### config.mk
export PLATFORM = asap7
export DESIGN_NAME = halfband_decimator
export DESIGN_NICKNAME = d
export VERILOG_FILES = /design/src/rtl/dfe_hb_pkg.sv /design/src/rtl/rounding_overflow_arith.sv /design/src/rtl/halfband_decimator.sv
export SDC_FILE = /design/constraint.sdc
export NUM_CORES = 2
export LEC_CHECK = 0
export BUFFER_PORTS_ARGS = -buffer_cell BUFx2_ASAP7_75t_R
export CELL_PAD_IN_SITES_DETAIL_PLACEMENT = 1
export CELL_PAD_IN_SITES_GLOBAL_PLACEMENT = 2
export CORE_ASPECT_RATIO = 2
export CORE_MARGIN = 1.2
export CORE_UTILIZATION = 37
export CORNER = BC
export DETAILED_ROUTE_END_ITERATION = 12
export GPL_TIMING_DRIVEN = 1
export PLACE_DENSITY_LB_ADDON = 0.25
export SETUP_SLACK_MARGIN = 30.0
export SLEW_MARGIN = 20
export SYNTH_ARGS = -nofsm -noshare
export SYNTH_HDL_FRONTEND = slang
export SYNTH_SLANG_ARGS = --single-unit
### constraint.sdc
# times in ps, capacitances in fF
create_clock -name clk -period 1470 [get_ports clk]
set_input_delay 147 -clock clk [delete_from_list [all_inputs] [get_ports clk]]
set_output_delay 147 -clock clk [all_outputs]
set_load 0.5 [all_outputs]
### src/rtl/dfe_hb_pkg.sv
// dfe_hb_pkg
// Shared definitions for the halfband decimator stage of the DFE chain:
// the FSM state type, the filter geometry and the power-up coefficient set.
// The coefficient set is a symmetric halfband design with DC gain of 1.0
// (S20.18): centre tap 0.5, and the six outer taps together sum to 0.25.
package dfe_hb_pkg;

    localparam int N_TAP      = 23;
    localparam int N_UNIQ     = 7;
    localparam int FIFO_DEPTH = 4;
    localparam int HB_COEFF_WIDTH = 20;

    typedef enum logic [1:0] {
        IDLE = 2'd0,
        MAC  = 2'd1,
        OUT  = 2'd2
    } hb_state_t;

    // Entry k (k<6) weights taps 2k and 22-2k; entry 6 weights the centre tap 11.
    localparam logic signed [HB_COEFF_WIDTH-1:0] DEFAULT_COEFF [N_UNIQ] = '{
        -20'sd564,
         20'sd2600,
        -20'sd5500,
         20'sd12000,
        -20'sd25000,
         20'sd82000,
         20'sh20000
    };

endpackage

### src/rtl/rounding_overflow_arith.sv
// rounding_overflow_arith
// Converts a wide fixed-point accumulator to the output sample format:
// round half-up at the output LSB, then saturate to the signed output range.
// Ports:
//   acc_in    in   ACC_WIDTH  signed accumulator, ACC_FRAC fraction bits
//   data_out  out  OUT_WIDTH  rounded/saturated sample, OUT_FRAC fraction bits
//   overflow  out  1          result clipped to the positive limit
//   underflow out  1          result clipped to the negative limit
module rounding_overflow_arith #(
    parameter int ACC_WIDTH = 40,
    parameter int ACC_FRAC  = 33,
    parameter int OUT_WIDTH = 16,
    parameter int OUT_FRAC  = 15
) (
    input  logic signed [ACC_WIDTH-1:0] acc_in,
    output logic signed [OUT_WIDTH-1:0] data_out,
    output logic                        overflow,
    output logic                        underflow
);

    localparam int SHIFT     = ACC_FRAC - OUT_FRAC;
    // One guard bit so adding the rounding constant can never wrap.
    localparam int RND_WIDTH = ACC_WIDTH + 1;
    localparam int SHR_WIDTH = RND_WIDTH - SHIFT;

    localparam logic signed [RND_WIDTH-1:0] HALF    = RND_WIDTH'(1) <<< (SHIFT - 1);
    localparam logic signed [SHR_WIDTH-1:0] OUT_MAX = SHR_WIDTH'((1 << (OUT_WIDTH - 1)) - 1);
    localparam logic signed [SHR_WIDTH-1:0] OUT_MIN = SHR_WIDTH'(-(1 << (OUT_WIDTH - 1)));

    logic signed [RND_WIDTH-1:0] rounded;
    logic signed [SHR_WIDTH-1:0] shifted;

    always_comb begin
        rounded   = RND_WIDTH'(acc_in) + HALF;
        shifted   = SHR_WIDTH'(rounded >>> SHIFT);
        overflow  = shifted > OUT_MAX;
        underflow = shifted < OUT_MIN;
        if (overflow)
            data_out = OUT_WIDTH'(OUT_MAX);
        else if (underflow)
            data_out = OUT_WIDTH'(OUT_MIN);
        else
            data_out = OUT_WIDTH'(shifted);
    end

endmodule

### src/rtl/halfband_decimator.sv
// halfband_decimator
// Decimate-by-2 halfband FIR fed by the fractional_decimator output stream.
// A 4-entry FIFO absorbs bursty input; one pre-add/MAC datapath walks the
// seven unique coefficients serially, and one output is made per input pair.
// Ports:
//   clk, rst        clock, synchronous active-high reset
//   valid_in        input sample strobe
//   filter_in       signed input sample (S16.15)
//   bypass          pass filter_in to filter_out (registered), abort filtering
//   coeff_wr_en     load all coefficients (honoured only when idle, no pop)
//   coeff_data_in   new coefficients, c[k] at bits [k*COEFF_WIDTH +: COEFF_WIDTH]
//   coeff_data_out  current coefficients, same packing
//   filter_out      signed result (S16.15), valid_out one-cycle strobe
//   overflow        saturation flags of the current filter_out
//   underflow
//   overrun         one-cycle pulse: sample dropped on a full FIFO
//   busy            FSM not idle
module halfband_decimator
    import dfe_hb_pkg::*;
#(
    parameter int DATA_WIDTH  = 16,
    parameter int DATA_FRAC   = 15,
    parameter int COEFF_WIDTH = 20,
    parameter int COEFF_FRAC  = 18
) (
    input  logic                          clk,
    input  logic                          rst,
    input  logic                          valid_in,
    input  logic signed [DATA_WIDTH-1:0]  filter_in,
    input  logic                          bypass,
    input  logic                          coeff_wr_en,
    input  logic [COEFF_WIDTH*N_UNIQ-1:0] coeff_data_in,
    output logic [COEFF_WIDTH*N_UNIQ-1:0] coeff_data_out,
    output logic signed [DATA_WIDTH-1:0]  filter_out,
    output logic                          valid_out,
    output logic                          overflow,
    output logic                          underflow,
    output logic                          overrun,
    output logic                          busy
);

    localparam int PRE_WIDTH  = DATA_WIDTH + 1;
    localparam int PROD_WIDTH = PRE_WIDTH + COEFF_WIDTH;
    localparam int ACC_WIDTH  = 40;
    localparam int ACC_FRAC   = DATA_FRAC + COEFF_FRAC;
    localparam int PTR_W      = $clog2(FIFO_DEPTH);
    localparam int CNT_W      = PTR_W + 1;
    localparam int K_W        = $clog2(N_UNIQ);

    hb_state_t                   state;
    logic [K_W-1:0]              k;
    logic signed [ACC_WIDTH-1:0] acc;
    logic                        phase;
    logic signed [DATA_WIDTH-1:0]  x        [N_TAP];
    logic signed [DATA_WIDTH-1:0]  fifo_mem [FIFO_DEPTH];
    logic signed [COEFF_WIDTH-1:0] coeff    [N_UNIQ];
    logic [PTR_W-1:0]            wr_ptr, rd_ptr;
    logic [CNT_W-1:0]            fifo_cnt;

    logic fifo_full, fifo_empty, push, pop, coeff_load;
    logic signed [DATA_WIDTH-1:0]  tap_a, tap_b;
    logic signed [COEFF_WIDTH-1:0] c_sel;
    logic signed [PRE_WIDTH-1:0]   pre_sum;
    logic signed [PROD_WIDTH-1:0]  product;
    logic signed [ACC_WIDTH-1:0]   acc_next;
    logic signed [DATA_WIDTH-1:0]  rnd_data;
    logic                          rnd_ovf, rnd_unf;

    assign fifo_full  = fifo_cnt == CNT_W'(FIFO_DEPTH);
    assign fifo_empty = fifo_cnt == '0;
    // A full FIFO rejects the write even if a pop happens the same cycle.
    assign push       = valid_in && !fifo_full && !bypass;
    assign pop        = (state == IDLE) && !fifo_empty && !bypass;
    assign coeff_load = coeff_wr_en && (state == IDLE) && !pop;
    assign busy       = state != IDLE;

    always_comb begin
        // NOTE: every combinational output gets a default first so no path leaves it unassigned (no latch).
        tap_a = x[(N_TAP - 1) / 2];
        tap_b = '0;
        c_sel = coeff[N_UNIQ-1];
        for (int i = 0; i < N_UNIQ - 1; i++) begin
            if (k == K_W'(i)) begin
                tap_a = x[2*i];
                tap_b = x[N_TAP-1-2*i];
                c_sel = coeff[i];
            end
        end
        pre_sum  = PRE_WIDTH'(tap_a) + PRE_WIDTH'(tap_b);
        product  = PROD_WIDTH'(pre_sum) * PROD_WIDTH'(c_sel);
        acc_next = acc + ACC_WIDTH'(product);
    end

    always_comb begin
        for (int i = 0; i < N_UNIQ; i++)
            coeff_data_out[i*COEFF_WIDTH +: COEFF_WIDTH] = coeff[i];
    end

    rounding_overflow_arith #(
        .ACC_WIDTH (ACC_WIDTH),
        .ACC_FRAC  (ACC_FRAC),
        .OUT_WIDTH (DATA_WIDTH),
        .OUT_FRAC  (DATA_FRAC)
    ) u_round (
        .acc_in    (acc),
        .data_out  (rnd_data),
        .overflow  (rnd_ovf),
        .underflow (rnd_unf)
    );

    // NOTE: FIFO storage has no reset; fifo_cnt gates every read, so stale words are never used.
    always_ff @(posedge clk) begin
        if (push)
            fifo_mem[wr_ptr] <= filter_in;
    end

    // NOTE: all state uses non-blocking assignments so every register sees pre-edge values.
    always_ff @(posedge clk) begin
        if (rst) begin
            state      <= IDLE;
            k          <= '0;
            acc        <= '0;
            phase      <= 1'b0;
            wr_ptr     <= '0;
            rd_ptr     <= '0;
            fifo_cnt   <= '0;
            filter_out <= '0;
            valid_out  <= 1'b0;
            overflow   <= 1'b0;
            underflow  <= 1'b0;
            overrun    <= 1'b0;
            for (int i = 0; i < N_TAP; i++)
                x[i] <= '0;
            for (int i = 0; i < N_UNIQ; i++)
                coeff[i] <= COEFF_WIDTH'(DEFAULT_COEFF[i]);
        end else begin
            overrun   <= valid_in && fifo_full && !bypass;
            valid_out <= 1'b0;

            if (push)
                wr_ptr <= wr_ptr + PTR_W'(1);
            if (pop)
                rd_ptr <= rd_ptr + PTR_W'(1);
            case ({push, pop})
                2'b10:   fifo_cnt <= fifo_cnt + CNT_W'(1);
                2'b01:   fifo_cnt <= fifo_cnt - CNT_W'(1);
                default: fifo_cnt <= fifo_cnt;
            endcase

            if (coeff_load)
                for (int i = 0; i < N_UNIQ; i++)
                    coeff[i] <= coeff_data_in[i*COEFF_WIDTH +: COEFF_WIDTH];

            if (bypass) begin
                // Abort and flush; the delay line is deliberately kept.
                state      <= IDLE;
                k          <= '0;
                phase      <= 1'b0;
                wr_ptr     <= '0;
                rd_ptr     <= '0;
                fifo_cnt   <= '0;
                filter_out <= filter_in;
                valid_out  <= valid_in;
                overflow   <= 1'b0;
                underflow  <= 1'b0;
            end else begin
                case (state)
                    IDLE: begin
                        if (pop) begin
                            x[0] <= fifo_mem[rd_ptr];
                            for (int i = 1; i < N_TAP; i++)
                                x[i] <= x[i-1];
                            phase <= !phase;
                            // Second sample of a pair: start a new output.
                            if (phase) begin
                                acc   <= '0;
                                k     <= '0;
                                state <= MAC;
                            end
                        end
                    end
                    MAC: begin
                        acc <= acc_next;
                        if (k == K_W'(N_UNIQ - 1))
                            state <= OUT;
                        else
                            k <= k + K_W'(1);
                    end
                    OUT: begin
                        filter_out <= rnd_data;
                        overflow   <= rnd_ovf;
                        underflow  <= rnd_unf;
                        valid_out  <= 1'b1;
                        state      <= IDLE;
                    end
                    default: state <= IDLE;
                endcase
            end
        end
    end

endmodule

### asap7_excerpts/config.mk
# Some lines of asap7/config.mk
# The design's config.mk overrides what is set with ?=.
export DONT_USE_CELLS          = *x1p*_ASAP7* *xp*_ASAP7*
export DONT_USE_CELLS          += SDF* ICG*
export MIN_ROUTING_LAYER       ?= M2
export MIN_CLK_ROUTING_LAYER   ?= M4
export MAX_ROUTING_LAYER       ?= M7
### asap7_excerpts/tech.lef
# Some lines of asap7/lef/asap7_tech_1x_201209.lef
LAYER M2
  TYPE ROUTING ;
  DIRECTION HORIZONTAL ;
  WIDTH 0.018 ;
  PITCH 0.045 0.036 ;
END M2
LAYER M3
  TYPE ROUTING ;
  DIRECTION VERTICAL ;
  PITCH 0.036 ;
  WIDTH 0.018 ;
END M3
LAYER M4
  TYPE ROUTING ;
  DIRECTION HORIZONTAL ;
  PITCH 0.048 ;
  WIDTH 0.024 ;
END M4
LAYER M5
  TYPE ROUTING ;
  DIRECTION VERTICAL ;
  PITCH 0.048 ;
  WIDTH 0.024 ;
END M5
LAYER M6
  TYPE ROUTING ;
  DIRECTION HORIZONTAL ;
  PITCH 0.064 ;
  WIDTH 0.032 ;
END M6
LAYER M7
  TYPE ROUTING ;
  DIRECTION VERTICAL ;
  PITCH 0.064 ;
  WIDTH 0.032 ;
  TYPE ROUTING ;
  DIRECTION VERTICAL ;
END M7
# Some lines of asap7/lef/asap7sc7p5t_28_R_1x_220121a.lef
SITE asap7sc7p5t
  CLASS CORE ;
  SIZE 0.054 BY 0.270 ;
END asap7sc7p5t
### asap7_excerpts/setRC.tcl
# Some lines of asap7/setRC.tcl
# Resistance in kohm and capacitance in fF, per um of wire. Final timing uses extracted values instead.
set_layer_rc -layer M2 -resistance 4.62311E-02 -capacitance 1.84542E-01
set_layer_rc -layer M3 -resistance 3.63251E-02 -capacitance 1.53955E-01
set_layer_rc -layer M4 -resistance 2.03083E-02 -capacitance 1.89434E-01
set_layer_rc -layer M5 -resistance 1.93005E-02 -capacitance 1.71593E-01
set_layer_rc -layer M6 -resistance 1.18619E-02 -capacitance 1.76146E-01
set_layer_rc -layer M7 -resistance 1.25311E-02 -capacitance 1.47030E-01
set_wire_rc -signal -resistance 3.23151E-02 -capacitance 1.73323E-01
set_wire_rc -clock -resistance 5.13971E-02 -capacitance 1.44549E-01
### asap7_excerpts/cells.lib
/* An excerpt, not the whole library; the values are those that the flow read. Cells: for some kinds
   of gate, the type with the most instances after synthesis. Some cells of the worst setup path
   after synthesis are included. Some of that path's arcs have their delay table, in full. Where
   several tables fit an arc's edges, the slowest sets its delay; tables that set no delay on this
   path are left out. The other tables are samples, cut to their first index points. All files have
   the units and conditions of the first. Other cells, attributes and tables are omitted. */
/* asap7/lib/NLDM/asap7sc7p5t_INVBUF_RVT_FF_nldm_220122.lib.gz */
library (asap7sc7p5t_INVBUF_RVT_FF_nldm_211120) {
  delay_model : table_lookup;
  capacitive_load_unit (1,ff);
  leakage_power_unit : "1pW";
  time_unit : "1ps";
  voltage_unit : "1V";
  input_threshold_pct_fall : 50;
  input_threshold_pct_rise : 50;
  nom_temperature : 0;
  nom_voltage : 0.77;
  output_threshold_pct_fall : 50;
  output_threshold_pct_rise : 50;
  slew_lower_threshold_pct_fall : 10;
  slew_lower_threshold_pct_rise : 10;
  slew_upper_threshold_pct_fall : 90;
  slew_upper_threshold_pct_rise : 90;
  operating_conditions (PVT_0P77V_0C) {
    process : 1;
    temperature : 0;
    voltage : 0.77;
  }
  cell (INVx1_ASAP7_75t_R) {
    area : 0.04374;
    leakage_power () {
      value : 32.6162;
    }
    pin (Y) {
      direction : output;
      function : "!A";
    }
    pin (A) {
      direction : input;
      capacitance : 0.683716;
      rise_capacitance : 0.683678;
      fall_capacitance : 0.683716;
    }
  }
}
/* asap7/lib/NLDM/asap7sc7p5t_OA_RVT_FF_nldm_211120.lib.gz */
library (asap7sc7p5t_OA_RVT_FF_nldm_211120) {
  lu_table_template (delay_template_7x7_x1) {
    variable_1 : input_net_transition;
    variable_2 : total_output_net_capacitance;
  }
  cell (OA211x2_ASAP7_75t_R) {
    area : 0.11664;
    leakage_power () {
      value : 109.87;
    }
    pin (Y) {
      direction : output;
      function : "(A1 * B * C) + (A2 * B * C)";
    }
    pin (A1) {
      direction : input;
      capacitance : 0.541166;
      rise_capacitance : 0.536639;
      fall_capacitance : 0.541166;
    }
    pin (A2) {
      direction : input;
      capacitance : 0.570419;
      rise_capacitance : 0.570067;
      fall_capacitance : 0.570419;
    }
    pin (B) {
      direction : input;
      capacitance : 0.437017;
      rise_capacitance : 0.437017;
      fall_capacitance : 0.430291;
    }
    pin (C) {
      direction : input;
      capacitance : 0.447261;
      rise_capacitance : 0.447261;
      fall_capacitance : 0.439142;
    }
  }
  cell (OA221x2_ASAP7_75t_R) {
    area : 0.23328;
    pin (Y) {
      direction : output;
      function : "(A1 * B1 * C) + (A1 * B2 * C) + (A2 * B1 * C) + (A2 * B2 * C)";
      timing () {
        related_pin : "B2";
        timing_sense : positive_unate;
        timing_type : combinational;
        when : "(A1 * !A2 * !B1 * C)";
        cell_fall (delay_template_7x7_x1) {
          index_1 ("5, 10, 20, 40, 80, 160, 320");
          index_2 ("1.44, 2.88, 5.76, 11.52, 23.04, 46.08, 92.16");
          values ( \
            "22.8921, 25.7014, 30.2277, 37.8903, 51.8113, 78.7738, 132.382", \
            "24.1364, 26.9421, 31.4659, 39.1226, 53.0522, 80.017, 133.623", \
            "27.1048, 29.9007, 34.4087, 42.0746, 56.0119, 82.975, 136.591", \
            "33.0725, 35.8975, 40.4665, 48.136, 62.1099, 89.0728, 142.691", \
            "42.0717, 45.0898, 49.8222, 57.7026, 71.7974, 98.8286, 152.444", \
            "55.3093, 58.633, 63.6764, 71.7602, 85.9623, 113.097, 166.848", \
            "76.1415, 79.8407, 85.4017, 93.9413, 108.39, 135.491, 189.229" \
          );
        }
      }
    }
    pin (A1) {
      direction : input;
      capacitance : 0.961795;
      rise_capacitance : 0.961795;
      fall_capacitance : 0.953844;
    }
    pin (A2) {
      direction : input;
      capacitance : 1.02501;
      rise_capacitance : 1.02501;
      fall_capacitance : 1.00875;
    }
    pin (B1) {
      direction : input;
      capacitance : 0.942725;
      rise_capacitance : 0.942725;
      fall_capacitance : 0.935752;
    }
    pin (B2) {
      direction : input;
      capacitance : 1.00898;
      rise_capacitance : 1.00898;
      fall_capacitance : 0.994162;
    }
    pin (C) {
      direction : input;
      capacitance : 0.985599;
      rise_capacitance : 0.983979;
      fall_capacitance : 0.985599;
    }
  }
}
/* asap7/lib/NLDM/asap7sc7p5t_SIMPLE_RVT_FF_nldm_211120.lib.gz */
library (asap7sc7p5t_SIMPLE_RVT_FF_nldm_250407) {
  power_lut_template (power_template_7x7) {
    variable_1 : input_transition_time;
    variable_2 : total_output_net_capacitance;
  }
  cell (FAx1_ASAP7_75t_R) {
    area : 0.20412;
    cell_leakage_power : 145.43;
    leakage_power () {
      value : 145.43;
    }
    pin (CON) {
      direction : output;
      function : "(!A * !B) + (!A * !CI) + (!B * !CI)";
      internal_power () {
        related_pin : "CI";
        rise_power (power_template_7x7) {
          index_1 ("5, 10");
          index_2 ("0.72, 1.44, 2.88");
          values ( \
            "0.563796, 0.567679, 0.570539", \
            "0.555499, 0.561588, 0.566847" \
          );
        }
      }
    }
    pin (SN) {
      direction : output;
      function : "(A * B * !CI) + (A * !B * CI) + (!A * B * CI) + (!A * !B * !CI)";
    }
    pin (A) {
      direction : input;
      capacitance : 2.04328;
      rise_capacitance : 2.04328;
      fall_capacitance : 2.0414;
    }
    pin (B) {
      direction : input;
      capacitance : 2.24198;
      rise_capacitance : 2.23871;
      fall_capacitance : 2.24198;
    }
    pin (CI) {
      direction : input;
      capacitance : 1.65129;
      rise_capacitance : 1.64904;
      fall_capacitance : 1.65129;
    }
  }
  cell (NAND2x1_ASAP7_75t_R) {
    area : 0.08748;
    cell_leakage_power : 73.0228;
    leakage_power () {
      value : 73.0228;
    }
    pin (Y) {
      direction : output;
      function : "(!A) + (!B)";
    }
    pin (A) {
      direction : input;
      capacitance : 1.07898;
      rise_capacitance : 1.07898;
      fall_capacitance : 1.04531;
    }
    pin (B) {
      direction : input;
      capacitance : 1.08055;
      rise_capacitance : 1.07894;
      fall_capacitance : 1.08055;
    }
  }
}
/* asap7/lib/NLDM/asap7sc7p5t_SEQ_RVT_FF_nldm_220123.lib */
library (asap7sc7p5t_SEQ_RVT_FF_nldm_220123) {
  lu_table_template (delay_template_7x7) {
    variable_1 : input_net_transition;
    variable_2 : total_output_net_capacitance;
  }
  power_lut_template (passive_power_template_7x1) {
    variable_1 : input_transition_time;
  }
  cell (DFFHQNx1_ASAP7_75t_R) {
    area : 0.2916;
    leakage_power () {
      value : 150.698;
    }
    pin (QN) {
      direction : output;
      function : "IQN";
      timing () {
        related_pin : "CLK";
        timing_sense : non_unate;
        timing_type : rising_edge;
        cell_rise (delay_template_7x7) {
          index_1 ("5, 10, 20, 40, 80, 160, 320");
          index_2 ("0.72, 1.44, 2.88, 5.76, 11.52, 23.04, 46.08");
          values ( \
            "33.7549, 37.0862, 42.5329, 51.6495, 67.6078, 98.0141, 158.312", \
            "35.3278, 38.6193, 44.0722, 53.2093, 69.1807, 99.5755, 159.863", \
            "37.8917, 41.225, 46.6707, 55.7888, 71.7458, 102.15, 162.447", \
            "41.5975, 44.9369, 50.3807, 59.4977, 75.4545, 105.863, 166.15", \
            "46.4214, 49.7606, 55.2055, 64.3239, 80.2705, 110.691, 170.977", \
            "52.6827, 56.0193, 61.4665, 70.5944, 86.5556, 116.977, 177.287", \
            "60.1412, 63.481, 68.9239, 78.0464, 94.0076, 124.42, 184.711" \
          );
        }
      }
    }
    pin (CLK) {
      direction : input;
      capacitance : 0.52201;
      rise_capacitance : 0.517449;
      fall_capacitance : 0.52201;
      internal_power () {
        when : "(!D * !QN)";
        fall_power (passive_power_template_7x1) {
          index_1 ("5, 10");
          values ( \
            "0.729938, 0.724046" \
          );
        }
      }
    }
    pin (D) {
      direction : input;
      capacitance : 0.62135;
      rise_capacitance : 0.62135;
      fall_capacitance : 0.619256;
    }
    ff (IQN,IQNN) {
      clocked_on : "CLK";
      next_state : "!D";
    }
  }
}
Cells and area after synthesis, for the excerpt's cell types
Cells by type: INVx1 (number 873, total area 38.185 µm²); NAND2x1 (number 657, total area 57.474 µm²); DFFHQNx1 (number 647, total area 188.665 µm²); OA211x2 (number 467, total area 54.471 µm²); FAx1 (number 366, total area 74.708 µm²); OA221x2 (number 1, total area 0.233 µm²); other types (42) (number 2019, total area 213.743 µm²); total (number 5030, total area 627.479 µm²).

Worst setup path after synthesis, arc by arc
Ideal clock, no wire load.

Path kind: register to register. Launch clock arrival: 0.0 ps.

Arc by arc: DFFHQNx1 (timing arc CLK to QN, transitions rise to rise, input transition 0.0 ps, output load 4.94 fF, arc delay 47.5 ps, output arrival 47.5 ps); INVx2 (timing arc A to Y, transitions rise to fall, input transition 37.4 ps, output load 4.59 fF, arc delay 15.6 ps, output arrival 63.0 ps); BUFx3 (timing arc A to Y, transitions fall to fall, input transition 19.3 ps, output load 6.45 fF, arc delay 21.6 ps, output arrival 84.6 ps); OR3x2 (timing arc C to Y, transitions fall to fall, input transition 14.1 ps, output load 4.75 fF, arc delay 32.0 ps, output arrival 116.6 ps); OA22x2 (timing arc B1 to Y, transitions fall to fall, input transition 18.6 ps, output load 1.07 fF, arc delay 21.4 ps, output arrival 138.0 ps); AO32x1 (timing arc A2 to Y, transitions fall to fall, input transition 8.0 ps, output load 0.99 fF, arc delay 21.9 ps, output arrival 159.8 ps); OA221x2 (timing arc B2 to Y, transitions fall to fall, input transition 10.1 ps, output load 1.06 fF, arc delay 23.4 ps, output arrival 183.3 ps); OA211x2 (timing arc B to Y, transitions fall to fall, input transition 9.1 ps, output load 1.16 fF, arc delay 26.3 ps, output arrival 209.6 ps); OA31x2 (timing arc A3 to Y, transitions fall to fall, input transition 10.5 ps, output load 1.65 fF, arc delay 18.4 ps, output arrival 227.9 ps); AO221x1 (timing arc B1 to Y, transitions fall to fall, input transition 10.2 ps, output load 2.36 fF, arc delay 25.5 ps, output arrival 253.4 ps); OR4x1 (timing arc A to Y, transitions fall to fall, input transition 16.7 ps, output load 1.05 fF, arc delay 25.8 ps, output arrival 279.3 ps); NAND2x1 (timing arc A to Y, transitions fall to rise, input transition 11.6 ps, output load 2.15 fF, arc delay 13.9 ps, output arrival 293.2 ps); [21 not listed]; INVx1 (timing arc A to Y, transitions rise to fall, input transition 8.0 ps, output load 2.59 fF, arc delay 10.0 ps, output arrival 852.1 ps); OR5x1 (timing arc E to Y, transitions fall to fall, input transition 14.5 ps, output load 1.73 fF, arc delay 37.2 ps, output arrival 889.3 ps); AO31x2 (timing arc A2 to Y, transitions fall to fall, input transition 16.8 ps, output load 1.18 fF, arc delay 16.2 ps, output arrival 905.5 ps); OA211x2 (timing arc A1 to Y, transitions fall to fall, input transition 6.2 ps, output load 1.86 fF, arc delay 23.4 ps, output arrival 928.9 ps); OA21x2 (timing arc A1 to Y, transitions fall to fall, input transition 12.3 ps, output load 2.07 fF, arc delay 19.7 ps, output arrival 948.6 ps); MAJx2 (timing arc C to Y, transitions fall to fall, input transition 9.7 ps, output load 1.08 fF, arc delay 20.1 ps, output arrival 968.7 ps); MAJx2 (timing arc C to Y, transitions fall to fall, input transition 8.9 ps, output load 2.23 fF, arc delay 21.9 ps, output arrival 990.6 ps); OA21x2 (timing arc A1 to Y, transitions fall to fall, input transition 11.6 ps, output load 2.39 fF, arc delay 20.0 ps, output arrival 1010.6 ps); OR4x1 (timing arc A to Y, transitions fall to fall, input transition 10.5 ps, output load 0.43 fF, arc delay 21.7 ps, output arrival 1032.4 ps); OA211x2 (timing arc B to Y, transitions fall to fall, input transition 8.4 ps, output load 1.68 fF, arc delay 27.1 ps, output arrival 1059.5 ps); XNOR2x1 (timing arc A to Y, transitions fall to fall, input transition 11.9 ps, output load 1.23 fF, arc delay 16.3 ps, output arrival 1075.7 ps); OAI22x1 (timing arc B2 to Y, transitions fall to rise, input transition 12.0 ps, output load 0.62 fF, arc delay 10.9 ps, output arrival 1086.6 ps).

Data arrival time: 1086.6 ps. Data required time: 1456.9 ps. Setup slack: 370.3 ps.

==> out/summary.txt <==
SETUP PATH
--------------------------------------------------------------------------------
Largest incremental delay on the critical path ....................        94 ps
Crit start category ...............................................     register
Data required time of the worst path ..............................      1524 ps
Worst EP arrival ..................................................      1346 ps
Buffers plus inverters on the worst setup path ....................            7
Critical path's slowest cell ......................................     DFFHQNx1
Family with the most delay on the worst path ...................... compound AO/OA/AOI/OAI gates
Critical path capture point type ..................................     register
Critical path start-end classification ............................ register to register
Highest net fanout along the worst path ...........................           31
Cell seen most often among critical-path stages ...................         FAx1

GLOBAL ROUTING
--------------------------------------------------------------------------------
Most used routing layer in global routing .........................           M3
Global-route wire length before repair ............................     26600 um
Number of global-route vias before repair .........................        41710
Pin count of the biggest net entering global routing ..............          176
Global-route M4 utilization .......................................       1.833%
Remaining Overflow, GRT ...........................................            0
M2 Resource Use GR ................................................       21.08%
GR Util All Layers ................................................       11.44%
Global Route M3 Usage .............................................       28.09%

YOSYS
--------------------------------------------------------------------------------
Mean cell area of the mapped netlist ..............................  0.1247 um^2
Count of state elements after synthesis ...........................          647
Predominant post-synthesis flop cell ..............................     DFFHQNx1
Count of cell types in the netlist ................................           48
Summed instance area of the synthesized netlist ...................   627.5 um^2
Synth warn ........................................................            2
Async SR Flop Fraction ............................................           0%
Synthesized Nets ..................................................         5557
Number of instances in the synthesized netlist ....................         5030
Portion of the post-synthesis area used by sequential elements ....       30.07%

POWER AND IR DROP
--------------------------------------------------------------------------------
Power density cells ............................................... 4858 nW/um^2
Internal power summed over all cells ..............................     1.962 mW
Post-layout total power ...........................................     3.239 mW
Net load switching power ..........................................     1.276 mW
IR Drop Worst-Case VDD ............................................      3187 uV
Fraction of power consumed by sequential logic ....................        23.3%
Leakage dissipation ...............................................     466.9 nW
Part of the total power dissipated in the clock network ...........        19.1%
Combinational share of power ......................................        57.6%
Switching part of the total .......................................       39.41%

TIMING
--------------------------------------------------------------------------------
Worst relative slew slack .........................................       24.21%
Final hold violations .............................................            0
Max-slew violation count ..........................................            0
Setup repair after global routing missed its margin ...............           no
Worst-Margin Slew .................................................     242.5 ps
Tightest hold margin ..............................................     43.02 ps
Final cycle utilization of the critical path ......................       87.93%
Post-route worst setup slack ......................................     177.5 ps
Total setup violations reported at the end of the flow ............            0
Timing-limited maximum frequency ..................................    773.7 MHz
Clock skew ........................................................     10.56 ps
Minimum clock period after layout .................................      1293 ps
Setup Total Neg Slack .............................................         0 ps

DETAILED ROUTING
--------------------------------------------------------------------------------
Wire length on M3 .................................................     10700 um
Number of remaining DRC errors ....................................            0
Total number of vias ..............................................        42590
First-pass iteration count of the detailed router .................            4
Antenna violation net count after detailed routing ................            0
Drt via density ...................................................        7.548
Wl on M2 ..........................................................      6067 um
Final routed wire length divided by cell count ....................     3.297 um
DRC marker count from the first detailed-route iteration ..........          978
M4 wirelength from detailed routing ...............................       903 um
WL final ..........................................................     18600 um

FINISH
--------------------------------------------------------------------------------
Share of the core filled with cells in the final layout ...........       39.53%
Highest-count cells in the layout ignoring fill and taps .......... 872 x INVx1, 657 x NAND2x1, 646 x DFFHQNx1
Total number of nets in the final design ..........................         5608
Design area .......................................................   666.7 um^2
Ant. Diodes .......................................................            0
Growth of design area from synthesis to finish ....................       6.248%
Area used by sequential logic in the layout .......................   188.7 um^2
Post-Layout Cell Count ............................................         5642
Fraction of final layout cells with drive strength greater than 1 .       35.38%
Area of combinational cells with multiple inputs ..................   374.4 um^2
Fillers ...........................................................        10200
Commonest non-fill, non-tap cell in the layout ....................        INVx1

FLOORPLAN
--------------------------------------------------------------------------------
Die area ..........................................................    1911 um^2
Height of the die .................................................     60.64 um
Die width .........................................................     31.52 um
Io pins ...........................................................          322
Site row count ....................................................          215
Area inside the core boundary .....................................    1686 um^2
Initial Util ......................................................       37.21%

PLACE
--------------------------------------------------------------------------------
Final Wtd Congestion ..............................................       0.6208
Post-detailed-placement half-perimeter wirelength .................     14250 um
Count of input and output buffers .................................          321
Post-Place Cells ..................................................         5576
Worst slack at placement ..........................................     186.8 ps
Post-detailed-placement cell area .................................   645.1 um^2

RUN
--------------------------------------------------------------------------------
MaxCap Viol Count .................................................            0

CLOCK TREE
--------------------------------------------------------------------------------
Hold Buf Count CTS ................................................            0
Count of clock tree sinks .........................................          647
TritonCTS clock tree ..............................................        built
Post-cts sizing count .............................................            0
Number of buffers on the longest clock path .......................            3
Buffer count from post-CTS setup fixing ...........................            0
CTS clk-pin slew, worst paths .....................................        18 ps
Cts bufs inserted .................................................           34
Worst skew pair latency ...........................................        74 ps
CTS H-Tree Depth ..................................................            2
CTS root buffer ...................................................      BUFx16f

OUTCOME
--------------------------------------------------------------------------------
Result of the run .................................................    completed

MIN PATH
--------------------------------------------------------------------------------
Worst min path class .............................................. register to register

-- routing by layer --
layer	vias up	part of all wire [%]
M7	-	0.075
M6	2	0
M5	4	4.9
M4	353	4.9
M3	1597	58
M2	25120	33
M1	15510	-
-- cell usage after synthesis (all sizes together), types with 45 or more instances --
cell    count  area (um^2)
OA211     467        54.47
NAND2     659        57.77
NOR2      134        11.78
INV       875        38.30
AO21      257        22.48
BUF       356        26.26
OR2        64        5.599
OA21      218        22.25
AND2      260        22.86
AOI211     63        11.02
XOR2       87        13.95
XNOR2     155        24.90
OR3       101        8.850
MAJ        45        5.905
DFFHQN    647        188.7
FA        366        74.71
-- cells by family (layout without fill, tap and decap cells) --
group	Yosys count	after routing	share of synthesized area (%)
buf+inv	1231	1305	10.29
fa+ha+maj	411	411	12.85
compound gates	1208	1208	22.42
simple gates	1291	1291	18.18
flops	647	647	30.07
xor+xnor	242	242	6.192
-- power by group through the flow --
stage | combinational (mW) | sequential (mW) | clock, mW
after global routing | 1.94 | 0.755 | 0.646
after CTS | 1.88 | 0.755 | 0.629
after detailed placement | 1.87 | 0.776 | 0
final | 1.87 | 0.753 | 0.620
after floorplan | 1.64 | 0.770 | 0
after global placement | 1.86 | 0.776 | 0
-- layout make-up --
class                           instances  area share [%]
Clock buffer                           54           2.758
Clock inverter                          5          0.1400
Inverter                              875           5.749
Multi-Input combinational cell       3152           56.17
Sequential cell                       647           28.30
Tap cell                              538           2.353
Timing Repair Buffer                  371           4.534
-- worst paths after layout --
check | startpoint | depth (start not counted) | to | slack [ps]
worst max-delay path | k[0] | 44 | acc[39] | 177
worst min-delay path | acc[39] | 1 | acc[39] | 43
worst max register to register | k[0] | 44 | acc[39] | 177
worst min register to register | acc[39] | 1 | acc[39] | 43
-- registers in the layout (all words and copies together), names as in the netlist, 2 cells and up, named ones only --
signal      cells
coeff         140
x             368
fifo_cnt        3
wr_ptr          2
fifo_mem       64
filter_out     16
state           2
rd_ptr          2
acc            40
k               3
-- worst reg2reg max path: cells and delay by family, from the launching register on --
| kind | cells | stage delay [ps] |
|---|---|---|
| adders and majority gates | 9 | 342 |
| xor gates and xnor gates | 2 | 55 |
| AOI/OAI and AO/OA | 18 | 386 |
| and+or+nand+nor | 8 | 225 |
| DFF | 1 | 94 |
| buffers and inverters | 7 | 176 |
Note: power is estimated with default switching activity, not from simulation.
